**src/rtl/dmem_arbiter.sv**
```systemverilog
// dmem_arbiter: round-robin arbiter letting two masters share one single-port word RAM.
// Define DMEM_ARB_LOCK_EN to build the ownership lock with idle-timeout release.
module dmem_arbiter #(
  parameter int DEPTH_WORDS  = 256,
  parameter int LOCK_TIMEOUT = 16
) (
  input  logic        clk,
  input  logic        reset,
  input  logic        p0_req,
  input  logic        p0_we,
  input  logic [31:0] p0_addr,
  input  logic [31:0] p0_wdata,
  input  logic        p0_lock,
  output logic        p0_gnt,
  output logic        p0_rvalid,
  output logic [31:0] p0_rdata,
  output logic        p0_err,
  input  logic        p1_req,
  input  logic        p1_we,
  input  logic [31:0] p1_addr,
  input  logic [31:0] p1_wdata,
  input  logic        p1_lock,
  output logic        p1_gnt,
  output logic        p1_rvalid,
  output logic [31:0] p1_rdata,
  output logic        p1_err,
  output logic        mem_we,
  output logic [31:0] mem_a,
  output logic [31:0] mem_wd,
  input  logic [31:0] mem_rd
);

  localparam logic [29:0] LIMIT_WORDS = 30'(DEPTH_WORDS);

  function automatic logic legal_f(input logic [31:0] addr);
    return (addr[1:0] == 2'b00) && (addr[31:2] < LIMIT_WORDS);
  endfunction

  logic        ok0_s, ok1_s;
  logic        gnt0_s, gnt1_s, any_gnt_s, sel_s;
  logic        sel_we_s, sel_legal_s;
  logic [31:0] sel_addr_s, sel_wdata_s, rd_capture_s;
  logic        last_q, last_d;
  logic [1:0]  rvalid_q, rvalid_d, err_q, err_d;
  logic [31:0] rdata0_q, rdata0_d, rdata1_q, rdata1_d;

`ifdef DMEM_ARB_LOCK_EN
  logic       own_valid_q, own_valid_d, own_port_q, own_port_d;
  logic [7:0] idle_cnt_q, idle_cnt_d, idle_inc_s;
  logic       own_req_s, sel_lock_s;

  assign ok0_s = ~own_valid_q | ~own_port_q;
  assign ok1_s = ~own_valid_q | own_port_q;

  // Ownership follows the lock bit of every grant; an idle owner times out.
  always_comb begin
    own_req_s   = own_port_q ? p1_req : p0_req;
    sel_lock_s  = sel_s ? p1_lock : p0_lock;
    idle_inc_s  = idle_cnt_q + 8'd1;
    own_valid_d = own_valid_q;
    own_port_d  = own_port_q;
    idle_cnt_d  = idle_cnt_q;
    if (any_gnt_s) begin
      own_valid_d = sel_lock_s;
      own_port_d  = sel_s;
      idle_cnt_d  = 8'd0;
    end else if (own_valid_q) begin
      if (own_req_s) begin
        idle_cnt_d = 8'd0;
      end else if (idle_inc_s >= 8'(LOCK_TIMEOUT)) begin
        own_valid_d = 1'b0;
        idle_cnt_d  = 8'd0;
      end else begin
        idle_cnt_d = idle_inc_s;
      end
    end else begin
      idle_cnt_d = 8'd0;
    end
  end

  // Lock state registers.
  always_ff @(posedge clk) begin
    if (reset) begin
      own_valid_q <= 1'b0;
      own_port_q  <= 1'b0;
      idle_cnt_q  <= 8'd0;
    end else begin
      own_valid_q <= own_valid_d;
      own_port_q  <= own_port_d;
      idle_cnt_q  <= idle_cnt_d;
    end
  end
`else
  logic unused_lock_s;
  assign unused_lock_s = p0_lock ^ p1_lock ^ (LOCK_TIMEOUT == 0);
  assign ok0_s = 1'b1;
  assign ok1_s = 1'b1;
`endif

  // Grant: the port that did not win last time takes a contended slot.
  always_comb begin
    gnt0_s = 1'b0;
    gnt1_s = 1'b0;
    if (reset) begin
      gnt0_s = 1'b0;
      gnt1_s = 1'b0;
    end else if (p0_req && ok0_s && p1_req && ok1_s) begin
      gnt0_s = last_q;
      gnt1_s = ~last_q;
    end else begin
      gnt0_s = p0_req & ok0_s;
      gnt1_s = p1_req & ok1_s;
    end
    any_gnt_s = gnt0_s | gnt1_s;
    sel_s     = gnt1_s;
  end

  // Memory drive from the granted port; illegal accesses never write.
  always_comb begin
    sel_we_s    = sel_s ? p1_we    : p0_we;
    sel_addr_s  = sel_s ? p1_addr  : p0_addr;
    sel_wdata_s = sel_s ? p1_wdata : p0_wdata;
    sel_legal_s = legal_f(sel_addr_s);
    if (any_gnt_s) begin
      mem_we = sel_we_s & sel_legal_s;
      mem_a  = sel_addr_s;
      mem_wd = sel_wdata_s;
    end else begin
      mem_we = 1'b0;
      mem_a  = 32'h0;
      mem_wd = 32'h0;
    end
  end

  // Next response state: only the granted port's data/err change.
  always_comb begin
    rd_capture_s = (sel_legal_s && !sel_we_s) ? mem_rd : 32'h0;
    rvalid_d     = {gnt1_s, gnt0_s};
    last_d       = any_gnt_s ? sel_s : last_q;
    if (gnt0_s) begin
      rdata0_d = rd_capture_s;
      err_d[0] = ~sel_legal_s;
    end else begin
      rdata0_d = rdata0_q;
      err_d[0] = err_q[0];
    end
    if (gnt1_s) begin
      rdata1_d = rd_capture_s;
      err_d[1] = ~sel_legal_s;
    end else begin
      rdata1_d = rdata1_q;
      err_d[1] = err_q[1];
    end
  end

  // Pointer and response registers.
  always_ff @(posedge clk) begin
    if (reset) begin
      last_q   <= 1'b1;
      rvalid_q <= 2'b00;
      err_q    <= 2'b00;
      rdata0_q <= 32'h0;
      rdata1_q <= 32'h0;
    end else begin
      last_q   <= last_d;
      rvalid_q <= rvalid_d;
      err_q    <= err_d;
      rdata0_q <= rdata0_d;
      rdata1_q <= rdata1_d;
    end
  end

  // Responses are masked while reset is high so a pending pulse is dropped.
  assign p0_gnt    = gnt0_s;
  assign p1_gnt    = gnt1_s;
  assign p0_rvalid = rvalid_q[0] & ~reset;
  assign p1_rvalid = rvalid_q[1] & ~reset;
  assign p0_err    = err_q[0] & ~reset;
  assign p1_err    = err_q[1] & ~reset;
  assign p0_rdata  = reset ? 32'h0 : rdata0_q;
  assign p1_rdata  = reset ? 32'h0 : rdata1_q;

endmodule
```
**config.mk**
```make
export PLATFORM = ihp-sg13g2
export DESIGN_NAME = dmem_arbiter
export DESIGN_NICKNAME = d
export VERILOG_FILES = /design/src/rtl/dmem_arbiter.sv
export SDC_FILE = /design/constraint.sdc
export NUM_CORES = 1
export LEC_CHECK = 0
export ABC_CLOCK_PERIOD_IN_PS = 1300
export CAP_MARGIN = 40
export CELL_PAD_IN_SITES_DETAIL_PLACEMENT = 2
export CELL_PAD_IN_SITES_GLOBAL_PLACEMENT = 2
export CORE_AREA = 25 25 173 176
export DETAILED_ROUTE_END_ITERATION = 10
export DIE_AREA = 0 0 198 201
export DONT_BUFFER_PORTS = 1
export HOLD_SLACK_MARGIN = 0.02
export MAX_ROUTING_LAYER = Metal4
export PLACE_DENSITY = 0.85
export REMOVE_ABC_BUFFERS = 1
export SYNTH_ARGS = -nofsm -noshare
export SYNTH_HDL_FRONTEND = slang
export SYNTH_SLANG_ARGS = --single-unit
```
**constraint.sdc**
```tcl
create_clock -name clk -period 1.3 [get_ports clk]
set_input_delay 0.065 -clock clk [delete_from_list [all_inputs] [get_ports clk]]
set_output_delay 0.065 -clock clk [all_outputs]
set_load 0.02 [all_outputs]
```
==> run_results.csv, run 1 <==
group,metric,value,unit
global_route,grt_pass1_vias,4317,
min_path,hp-class,"in -> reg",
worst_setup_path,crit_family,"buffers and inverters",
timing,fin_crit,1.48,ns
timing,drv_fanout,1,
power,totalPowerFinal,6.30,mW
yosys,ys_seq_area_share,45.0,%
global_route,grt_overflow,0,
status,violations,"max-fanout violations, negative setup slack",
floorplanning,die-area,39800,µm²
worst_setup_path,crit_required,1.47,ns
worst_setup_path,cp_max_fo,7,
cts,numCtsBuffers,17,
timing,setup_viol,112,
yosys,synth_top_area_share,45.0,%
place,dp.cells,602,
yosys,ys_seq_elements,69,
place,dpl_worst_slack,-0.0121,ns
detailed_routing,via_per_inst,6.22,
yosys,synth_compound_area_share,20.0,%
floorplanning,initial_core_util,34.6,%
worst_setup_path,cpMostUsedCell,"buf_8",
floorplanning,die_w,198,µm
power,leakagePower,738,nW
worst_setup_path,path_class,"reg -> reg",
cts,cts.sinks,69,
layout,n_antenna_cell,0,
power,powerDensity,532,nW/µm²
timing,timing.final.crit_share,114,%
floorplanning,io_pins,303,
layout,stdcell_count,707,
worst_setup_path,slowest_delay,0.20,ns
yosys,yosysTopAreaCell,"dfrbpq_1",
worst_setup_path,path_buf_inv,6,
detailed_routing,drt_iter0_drc,310,
yosys,synth_comb_area_leader,"simple AND/OR/NAND/NOR gates",
cts,clockBufferDepth,2,
detailed_routing,metal3_length,14600,µm
worst_setup_path,cp-end-kind,"register",
yosys,synthSimpleGateAreaFrac,25.7,%
place,place.detailed.hpwl,21900,µm
cts,clock_latency,0.29,ns
cts,clockRootBuffer,"buf_8",
timing,setup_ws,-0.184,ns
detailed_routing,via_count,4397,
layout,fillers,1258,
timing,drv_slew,0,
timing,rsz0062_at_grt,"true",
layout,ff_latch_area,3380,µm²
timing,timing.slew.headroom,86.3,%
worst_setup_path,arrival,1.65,ns
global_route,grt_usage,13.0,%
cts,h-tree-depth,4,
cts,cts.clk_slew.worst_paths,0.03,ns
detailed_routing,routed_wl,32900,µm
yosys,synthCells,496,
yosys,avgSynthCellArea,15.2,µm²
layout,drive_above_1_share,29.3,%
status,status,"complete, but fails checks",
yosys,yosys_warnings,1,
layout,multiInputGateArea,3720,µm²
detailed_routing,wl_per_cell,46.5,µm
layout,syn_to_final_growth,57.4,%
yosys,muxShareOfSynthArea,0.241,%
yosys,synth.area.top_cells,"dfrbpq_1, nor2b_1, a21o_1",
yosys,synthXorXnorAreaFrac,0,%
floorplanning,taps,0,
power,vdd_ir_drop_max,25.0,mV
floorplanning,rows,39,
worst_setup_path,crit_path_top_delay_cell,"dfrbpq_2",
place,portBuffers,0,
detailed_routing,routedLengthmetal2,17600,µm
cts,cts_tree,"built",
layout,layout.nets,866,
global_route,grt_pass1_wl,40100,µm
detailed_routing,metal4_length,695,µm
worst_setup_path,crit_path_cell_trace,"nand2_2 > nand3_1 > inv_4 > nand4_1 > buf_2 > buf_2 > buf_8 > a21oi_2 > buf_8 > buf_8 > a21o_1",
worst_setup_path,critPathLaunchType,"register",
floorplanning,die_y,201,µm
global_route,antenna_found_initial,0,
timing,timing.final.hold_violations,0,
yosys,ys_types,27,
timing,max_freq,0.674,GHz
detailed_routing,ant_nets,0,
global_route,grt_max_degree,72,
place,place.gp.congestion,0.909,
timing,timing_worst_slew_pin_value,0.344,ns
detailed_routing,route.detailed.drc,0,
yosys,syn_area,7520,µm²
job,drv_cap,0,
detailed_routing,highest_layer,"Metal4",
floorplanning,coreArea,21700,µm²
timing,skew,0.00290,ns
detailed_routing,dr.pass1.iters,4,
[layer usage]
metal	global-route usage [%]	vias to the layer above
Metal3	15.2	132
Metal2	23.1	2222
Metal5	-	-
Metal4	0.159	0
Metal1	-	2043
[where the power goes]
part	switching, mW	internal, mW	total (mW)
Sequential	0.00311	2.89	2.89
Clock	0.780	1.86	2.64
Combinational	0.393	0.372	0.765
Total	1.18	5.12	6.30
[cell usage in the layout, fill, tap and decap left out, drive strengths merged, types with 34 or more instances in the layout]
master	netlist	routed
nor2b	102	102
dlygate4sd3	0	34
a22oi	40	40
a21o	64	64
and2	34	34
buf	40	138
dfrbpq	69	69
nand2	51	51
tiehi	1	69
inv	44	55
[sequential cells by signal (all words and copies together) (netlist names)]
register,flops
last_q,1
err_q,2
rdata0_q,32
rdata1_q,32
rvalid_q,2
[worst register-to-register path, delay by kind of cell, from the launching register on]
family | cells | stage delay [ns]
AOI/OAI and AO/OA | 2 | 0.21
buffers and inverters | 6 | 0.61
DFF | 1 | 0.20
and+or+nand+nor | 3 | 0.34
[stage by stage]
stage / setup TNS, ns / cell area (µm²) / hold slack (ns) / utilization (%)
after detailed placement: -0.0322 / 8470 / 0.185 / 39.0
final: -12.15 / 11800 / 0.0477 / 54.5
after global routing: -22.85 / 11800 / 0.0366 / 54.5
after global placement: 0 / 8470 / 0.173 / 39.0
after CTS: -0.0319 / 10400 / 0.0319 / 48.1
after floorplan: -227.05 / 7580 / 0.124 / -
[logic make-up after synthesis]
logic type	count (synthesis)
AO/OA/AOI/OAI	131
buffers and inverters	84
flip-flops	69
multiplexers	1
other	1
AND/OR/NAND/NOR	210
[worst paths after layout]
| path | startpoint | endpoint | slack [ns] | cells after the start |
|---|---|---|---|---|
| worst max-delay path | last_q | rdata0_q[13] | -0.18 | 11 |
| worst max register to register | last_q | rdata0_q[13] | -0.18 | 11 |
| worst min register to register | last_q | rvalid_q[0] | 0.46 | 3 |
| worst min-delay path | p1_we | rdata1_q[6] | 0.05 | 3 |
[final cells by class]
class                   instances  area share, %
multi-input cells             342           31.4
clock inverters                11          0.506
clock buffers                  17           6.33
tie cells                      69           4.23
repair buffers                155           26.3
flip-flops and latches         69           28.6
inverters                      44           2.59
[synth_stat cells (all sizes together)]
cell / instances
a21oi: 25
tiehi: 1
or3: 1
and4: 2
buf: 40
nand3: 1
nand2b: 1
nor4: 12
nand4: 2
nor3: 2
nor2: 1
or2: 1
nand2: 51
a21o: 64
and2: 34
nor2b: 102
a22oi: 40
o21ai: 1
inv: 44
mux2: 1
a221oi: 1
dfrbpq: 69
[repair_timing]
action,4_1_cts,5_1_grt
gates resized for setup,80,147
endpoints found under the setup margin,72,123
hold buffers,34,0
hold endpoints to repair,66,0
pin swaps,13,92
setup buffers,17,27
No activity file was read; power rests on OpenSTA's default activity.
==> inputs of run 2 (changes only) <==
--- a/config.mk
+++ b/config.mk
@@ -9,9 +9,9 @@
 export CAP_MARGIN = 40
 export CELL_PAD_IN_SITES_DETAIL_PLACEMENT = 2
 export CELL_PAD_IN_SITES_GLOBAL_PLACEMENT = 2
-export CORE_AREA = 25 25 173 176
+export CORE_AREA = 20 20 168 171
 export DETAILED_ROUTE_END_ITERATION = 10
-export DIE_AREA = 0 0 198 201
+export DIE_AREA = 0 0 188 191
 export DONT_BUFFER_PORTS = 1
 export HOLD_SLACK_MARGIN = 0.02
 export MAX_ROUTING_LAYER = Metal4
==> run 2 against run 1 <==
- the flow still finishes with violations (max-fanout violations, negative setup slack)
- via count fell by 2.8%
- cell count fell by 1.4%
- critical path depth fell by 3
- worst setup slack improved by 0.059 ns
- clock power barely moved
- register-to-register slack improved by 0.11 ns
- worst hold slack got worse by 0.042 ns
- wire length fell by 8.4%
- global-route usage rose by 1.8 points
- core utilization fell by 2.4 points
- highest routed layer unchanged
==> run_results.csv, run 2 (synthesis gave the netlist of run 1 again) <==
group,metric,value,unit
status,status,"complete, but fails checks",
status,violations,"max-fanout violations, negative setup slack",
global_route,use_metal4,0.416,%
timing,timing.final.crit_share,110,%
timing,timing.slew.headroom,79.2,%
layout,stdcell_count,697,
place,place.detailed.hpwl,20600,µm
place,dpl-instance-area,8420,µm²
timing,timing_worst_slew_pin_value,0.520,ns
cts,cts.sinks,69,
power,powerDensity,548,nW/µm²
timing,rsz0062_at_grt,"true",
worst_setup_path,arrival,1.36,ns
worst_setup_path,cp-end-kind,"primary output",
floorplanning,io_pins,303,
floorplanning,rows,39,
layout,syn_to_final_growth,51.0,%
place,portBuffers,0,
place,place.gp.congestion,0.886,
detailed_routing,via_count,4274,
job,drv_cap,0,
floorplanning,die_w,188,µm
detailed_routing,drt_iter0_drc,295,
detailed_routing,via_per_inst,6.13,
timing,drv_fanout,1,
cts,h-tree-depth,4,
global_route,grt_pass1_vias,4414,
floorplanning,die-area,35900,µm²
detailed_routing,routed_wl,30100,µm
global_route,grt_util_metal2,28.0,%
place,dpl_worst_slack,-0.0150,ns
floorplanning,coreArea,21800,µm²
detailed_routing,wl_per_cell,43.2,µm
worst_setup_path,crit_required,1.24,ns
worst_setup_path,path_class,"reg -> out",
global_route,gr-max-usage-layer,"Metal2",
cts,clockBufferDepth,2,
detailed_routing,dr.pass1.iters,4,
floorplanning,die_y,191,µm
timing,timing.final.hold_violations,0,
global_route,grt_overflow,0,
timing,drv_slew,0,
global_route,antenna_found_initial,0,
floorplanning,taps,0,
detailed_routing,metal3_length,12900,µm
place,dp.cells,608,
worst_setup_path,reg2reg_depth,11,
detailed_routing,ant_nets,0,
cts,cts.clk_slew.worst_paths,0.03,ns
timing,fin_crit,1.43,ns
cts,numCtsBuffers,17,
worst_setup_path,critPathLaunchType,"register",
cts,clockRootBuffer,"buf_8",
layout,final_cell_mix,"nor2b_1, tiehi, dfrbpq_1",
min_path,whs_path_depth,3,
layout,drive_above_1_share,27.3,%
worst_setup_path,cp_max_fo,4,
cts,clock_latency,0.30,ns
timing,setup_viol,94,
floorplanning,initial_core_util,34.5,%
min_path,hp-class,"in -> reg",
global_route,use_metal3,15.9,%
worst_setup_path,r2r_setup_slack,-0.07,ns
global_route,grt_usage,14.9,%
timing,skew,0.0133,ns
global_route,grt_max_degree,72,
detailed_routing,metal4_length,940,µm
global_route,grt_pass1_wl,41300,µm
layout,final_common_cell,"nor2b_1",
layout,layout.nets,856,
timing,max_freq,0.702,GHz
cts,cts_tree,"built",
timing,setup_ws,-0.125,ns
layout,utilization,52.1,%
layout,design_area,11400,µm²
power,vdd_ir_drop_max,6.19,mV
power,leakagePower,748,nW
layout,n_antenna_cell,0,
detailed_routing,route.detailed.drc,0,
layout,reg_top3,"rdata0_q: 32 flops, rdata1_q: 32 flops",
detailed_routing,routedLengthmetal2,16300,µm
-- run 2: cell count changes in the layout (fill, tap and decap cells not counted), sizes merged --
cell	before	now
buf	138	127
dlygate4sd3	34	35
-- run 2: final timing paths --
path	to	start
hold reg to reg	rdata1_q[23]	rdata1_q[23]
hold / removal	rdata1_q[23]	reset
setup reg to reg	rdata0_q[11]	last_q
setup / recovery	mem_we	last_q
-- run 2: stage by stage --
stage	power, mW	hold WS (ns)	setup TNS (ns)
after floorplan	3.16	0.124	-227.05
after global placement	3.27	0.172	0
after detailed placement	3.29	0.191	-0.0846
after CTS	6.19	0.0259	-1.02
after global routing	6.39	0.0278	-9.54
final	6.22	0.00529	-3.71
-- run 2: area by class of cell --
| cell class | count | area, µm² |
|---|---|---|
| multi-input cells | 342 | 3690 |
| flip-flops and latches | 69 | 3380 |
| inverters | 44 | 299 |
| repair buffers | 145 | 2670 |
| tie cells | 69 | 501 |
| clock inverters | 11 | 59.9 |
| fillers | 1314 | 10400 |
| clock buffers | 17 | 749 |
-- run 2: power by group --
part / switching [mW] / internal, mW
registers: 0.00299 / 2.89
logic: 0.366 / 0.320
clock network: 0.781 / 1.86
total: 1.15 / 5.07
-- run 2: routing by layer --
layer	up-vias	part of all wire (%)
Metal3	130	43
Metal2	2121	54
Metal5	-	0
Metal1	2023	-
Metal4	0	3.1
-- run 2: repair_timing --
action,CTS,global route
setup buffers,19,9
pin swaps,44,26
hold buffers,35,0
resized for setup,146,47
endpoints found under the setup margin,59,125
endpoints found under the hold margin,66,0
-- run 2: worst max-delay path: stages, from the launching register on --
cell and delay [ns]:
dfrbpq_2 0.20, nand2_2 0.06, nand3_1 0.06, buf_4 0.11, buf_8 0.08, nand4_1 0.15
buf_2 0.13, a221oi_1 0.15, buf_2 0.14
==> inputs of run 3 (changes only) <==
==> config.mk (replaced) <==
export PLATFORM = ihp-sg13g2
export DESIGN_NAME = dmem_arbiter
export DESIGN_NICKNAME = d
export VERILOG_FILES = /design/src/rtl/dmem_arbiter.sv
export SDC_FILE = /design/constraint.sdc
export NUM_CORES = 1
export LEC_CHECK = 0
export ABC_CLOCK_PERIOD_IN_PS = 1650
export CAP_MARGIN = 40
export CELL_PAD_IN_SITES_DETAIL_PLACEMENT = 2
export CELL_PAD_IN_SITES_GLOBAL_PLACEMENT = 2
export CORE_AREA = 20 20 162 165
export DETAILED_ROUTE_END_ITERATION = 10
export DIE_AREA = 0 0 182 185
export DONT_BUFFER_PORTS = 1
export HOLD_SLACK_MARGIN = 0.02
export MAX_ROUTING_LAYER = Metal4
export PLACE_DENSITY = 0.91
export REMOVE_ABC_BUFFERS = 1
export SYNTH_ARGS = -nofsm -noshare
export SYNTH_HDL_FRONTEND = slang
export SYNTH_SLANG_ARGS = --single-unit
==> constraint.sdc (replaced) <==
create_clock -name clk -period 1.65 [get_ports clk]
set_input_delay 0.33 -clock clk [delete_from_list [all_inputs] [get_ports clk]]
set_output_delay 0.33 -clock clk [all_outputs]
set_load 0.02 [all_outputs]
==> run 3 against run 2 <==
- the flow finishes with violations (max-fanout violations)
- highest routed layer unchanged
- worst hold slack gained 0.11 ns
- sequential power shrank 21%
- sequential share of layout area grew 5.9 points
==> run_results.csv, run 3 (synthesis gave the netlist of run 1 again) <==
group,metric,value,unit
power,seqPwrFrac,48.4,%
timing,setup_ws,0.0228,ns
worst_setup_path,cp_max_fo,5,
power,switching_share,18.0,%
place,dp.cells,598,
place,portBuffers,0,
worst_setup_path,reg2reg_depth,10,
layout,design_area,9470,µm²
job,drv_cap,0,
timing,drv_slew,0,
power,vdd_ir_drop_max,8.00,mV
cts,clockRootBuffer,"buf_8",
timing,fin_crit,1.63,ns
detailed_routing,drt_iter0_drc,201,
worst_setup_path,r2r-start,"last_q",
timing,final.setup.tns,0,ns
layout,n_antenna_cell,0,
timing,rsz0062_at_grt,"true",
power,switchingPower,847,µW
layout,final_cell_mix,"nor2b_1, tiehi, dfrbpq_1",
worst_setup_path,arrival,1.30,ns
timing,setup_viol,0,
detailed_routing,via_per_inst,5.89,
detailed_routing,via_count,3721,
timing,max_freq,0.615,GHz
worst_setup_path,crit_path_cell_trace,"nand2_2 > nand3_1 > inv_4 > nand4_1 > buf_4 > a221oi_1 > buf_2",
timing,timing.slew.headroom,87.3,%
detailed_routing,highest_layer,"Metal4",
worst_setup_path,path_class,"reg -> out",
place,place.gp.congestion,0.875,
floorplanning,die_y,185,µm
global_route,grt_usage,13.2,%
min_path,holdCritStartpoint,"reset",
global_route,grt_pass1_vias,3928,
cts,cts_tree,"built",
detailed_routing,route.detailed.drc,0,
power,power_frac_comb,7.1,%
detailed_routing,wl_per_cell,38.5,µm
place,dpl_worst_slack,0.0416,ns
min_path,whs_path_depth,1,
worst_setup_path,cp-end-kind,"primary output",
layout,final_common_cell,"nor2b_1",
cts,clockBufferDepth,2,
floorplanning,initial_core_util,38.0,%
layout,multiInputGateArea,3490,µm²
timing,timing_worst_slew_pin_value,0.319,ns
layout,syn_to_final_growth,26.0,%
cts,cts.sinks,69,
status,violations,"max-fanout violations",
cts,h-tree-depth,4,
floorplanning,die_w,182,µm
detailed_routing,dr.pass1.iters,4,
worst_setup_path,r2r_setup_slack,0.20,ns
cts,clock_latency,0.29,ns
worst_setup_path,critPathLaunchType,"register",
power,leakagePower,689,nW
floorplanning,rows,37,
layout,fillers,1288,
min_path,worstHoldEndpoint,"rvalid_q[0]",
layout,layout.nets,791,
worst_setup_path,slowest_delay,0.20,ns
power,powerDensity,497,nW/µm²
status,status,"complete, but fails checks",
global_route,antenna_found_initial,0,
global_route,grt_overflow,0,
detailed_routing,routed_wl,24400,µm
detailed_routing,routedLengthmetal2,13000,µm
place,dpl-instance-area,8440,µm²
layout,ff_latch_area,3380,µm²
global_route,grt_pass1_wl,34600,µm
floorplanning,taps,0,
floorplanning,io_pins,303,
min_path,hp-class,"in -> reg",
layout,drive_above_1_share,15.2,%
detailed_routing,metal4_length,419,µm
worst_setup_path,r2r-end,"rdata1_q[24]",
cts,cts.clk_slew.worst_paths,0.03,ns
floorplanning,die-area,33700,µm²
timing,timing.final.hold_violations,0,
timing,skew,0.0119,ns
cts,numCtsBuffers,17,
layout,reg_top3,"rdata0_q: 32 flops, rdata1_q: 32 flops",
timing,timing.final.crit_share,98.6,%
layout,utilization,47.8,%
cts,hold_buffers,0,
timing,drv_fanout,1,
power,p_int,3.86,mW
detailed_routing,metal3_length,10900,µm
power,clock_power_share,44.5,%
worst_setup_path,crit_path_top_delay_cell,"nand3_1",
global_route,grt_max_degree,73,
place,place.detailed.hpwl,20400,µm
worst_setup_path,crit_required,1.32,ns
floorplanning,coreArea,19800,µm²
layout,stdcell_count,632,
detailed_routing,ant_nets,0,
## run 3: power groups by stage
stage | Clock [mW] | Sequential, mW | Combinational (mW)
final | 2.10 | 2.28 | 0.335
after global routing | 2.21 | 2.27 | 0.361
after CTS | 2.13 | 2.28 | 0.310
after detailed placement | 0 | 2.29 | 0.305
after global placement | 0 | 2.29 | 0.292
after floorplan | 0 | 2.29 | 0.192
## run 3: cell type report
class | count | share of cell area [%]
multi-input cells | 342 | 36.8
flip-flops and latches | 69 | 35.7
repair buffers | 80 | 10.8
clock buffers | 17 | 7.91
tie cells | 69 | 5.29
inverters | 44 | 2.87
clock inverters | 11 | 0.632
## run 3: critical path, delay by kind of cell, from the launching register on
kind                   cells  cell delay (ns)
buffers and inverters      3             0.35
flip-flops                 1             0.19
AND/OR/NAND/NOR            3             0.35
AO/OA/AOI/OAI              1             0.14
## run 3: how the worst max path moves through the flow
stage / startpoint / to / slack [ns] / cells past startpoint
4_1_cts: last_q / mem_we / -0.005 / 7
3_5_place_dp: p1_addr[30] / mem_we / 0.04 / 6
6_report: last_q / mem_we / 0.02 / 7
3_3_place_gp: p1_addr[30] / mem_we / 0.04 / 6
5_1_grt: last_q / mem_we / -0.06 / 7
2_1_floorplan: p1_req / rdata0_q[0] / -2.06 / 5
## run 3: per-layer routing
metal   global-route usage (%)  up-vias
Metal5                       -        -
Metal4                   0.176        0
Metal3                    14.3       72
Metal2                    24.6     1756
Metal1                       -     1893
## run 3: what timing repair did
action	4_1_cts	5_1_grt
setup endpoints to repair	28	35
resized for setup	12	18
setup buffers	4	3
pin swaps	3	4
## run 3: stage by stage
step           hold WS (ns)  power, mW
3_3_place_gp          0.364       2.59
2_1_floorplan         0.331       2.49
4_1_cts               0.147       4.72
3_5_place_dp          0.378       2.60
6_report              0.115       4.71
5_1_grt               0.135       4.84
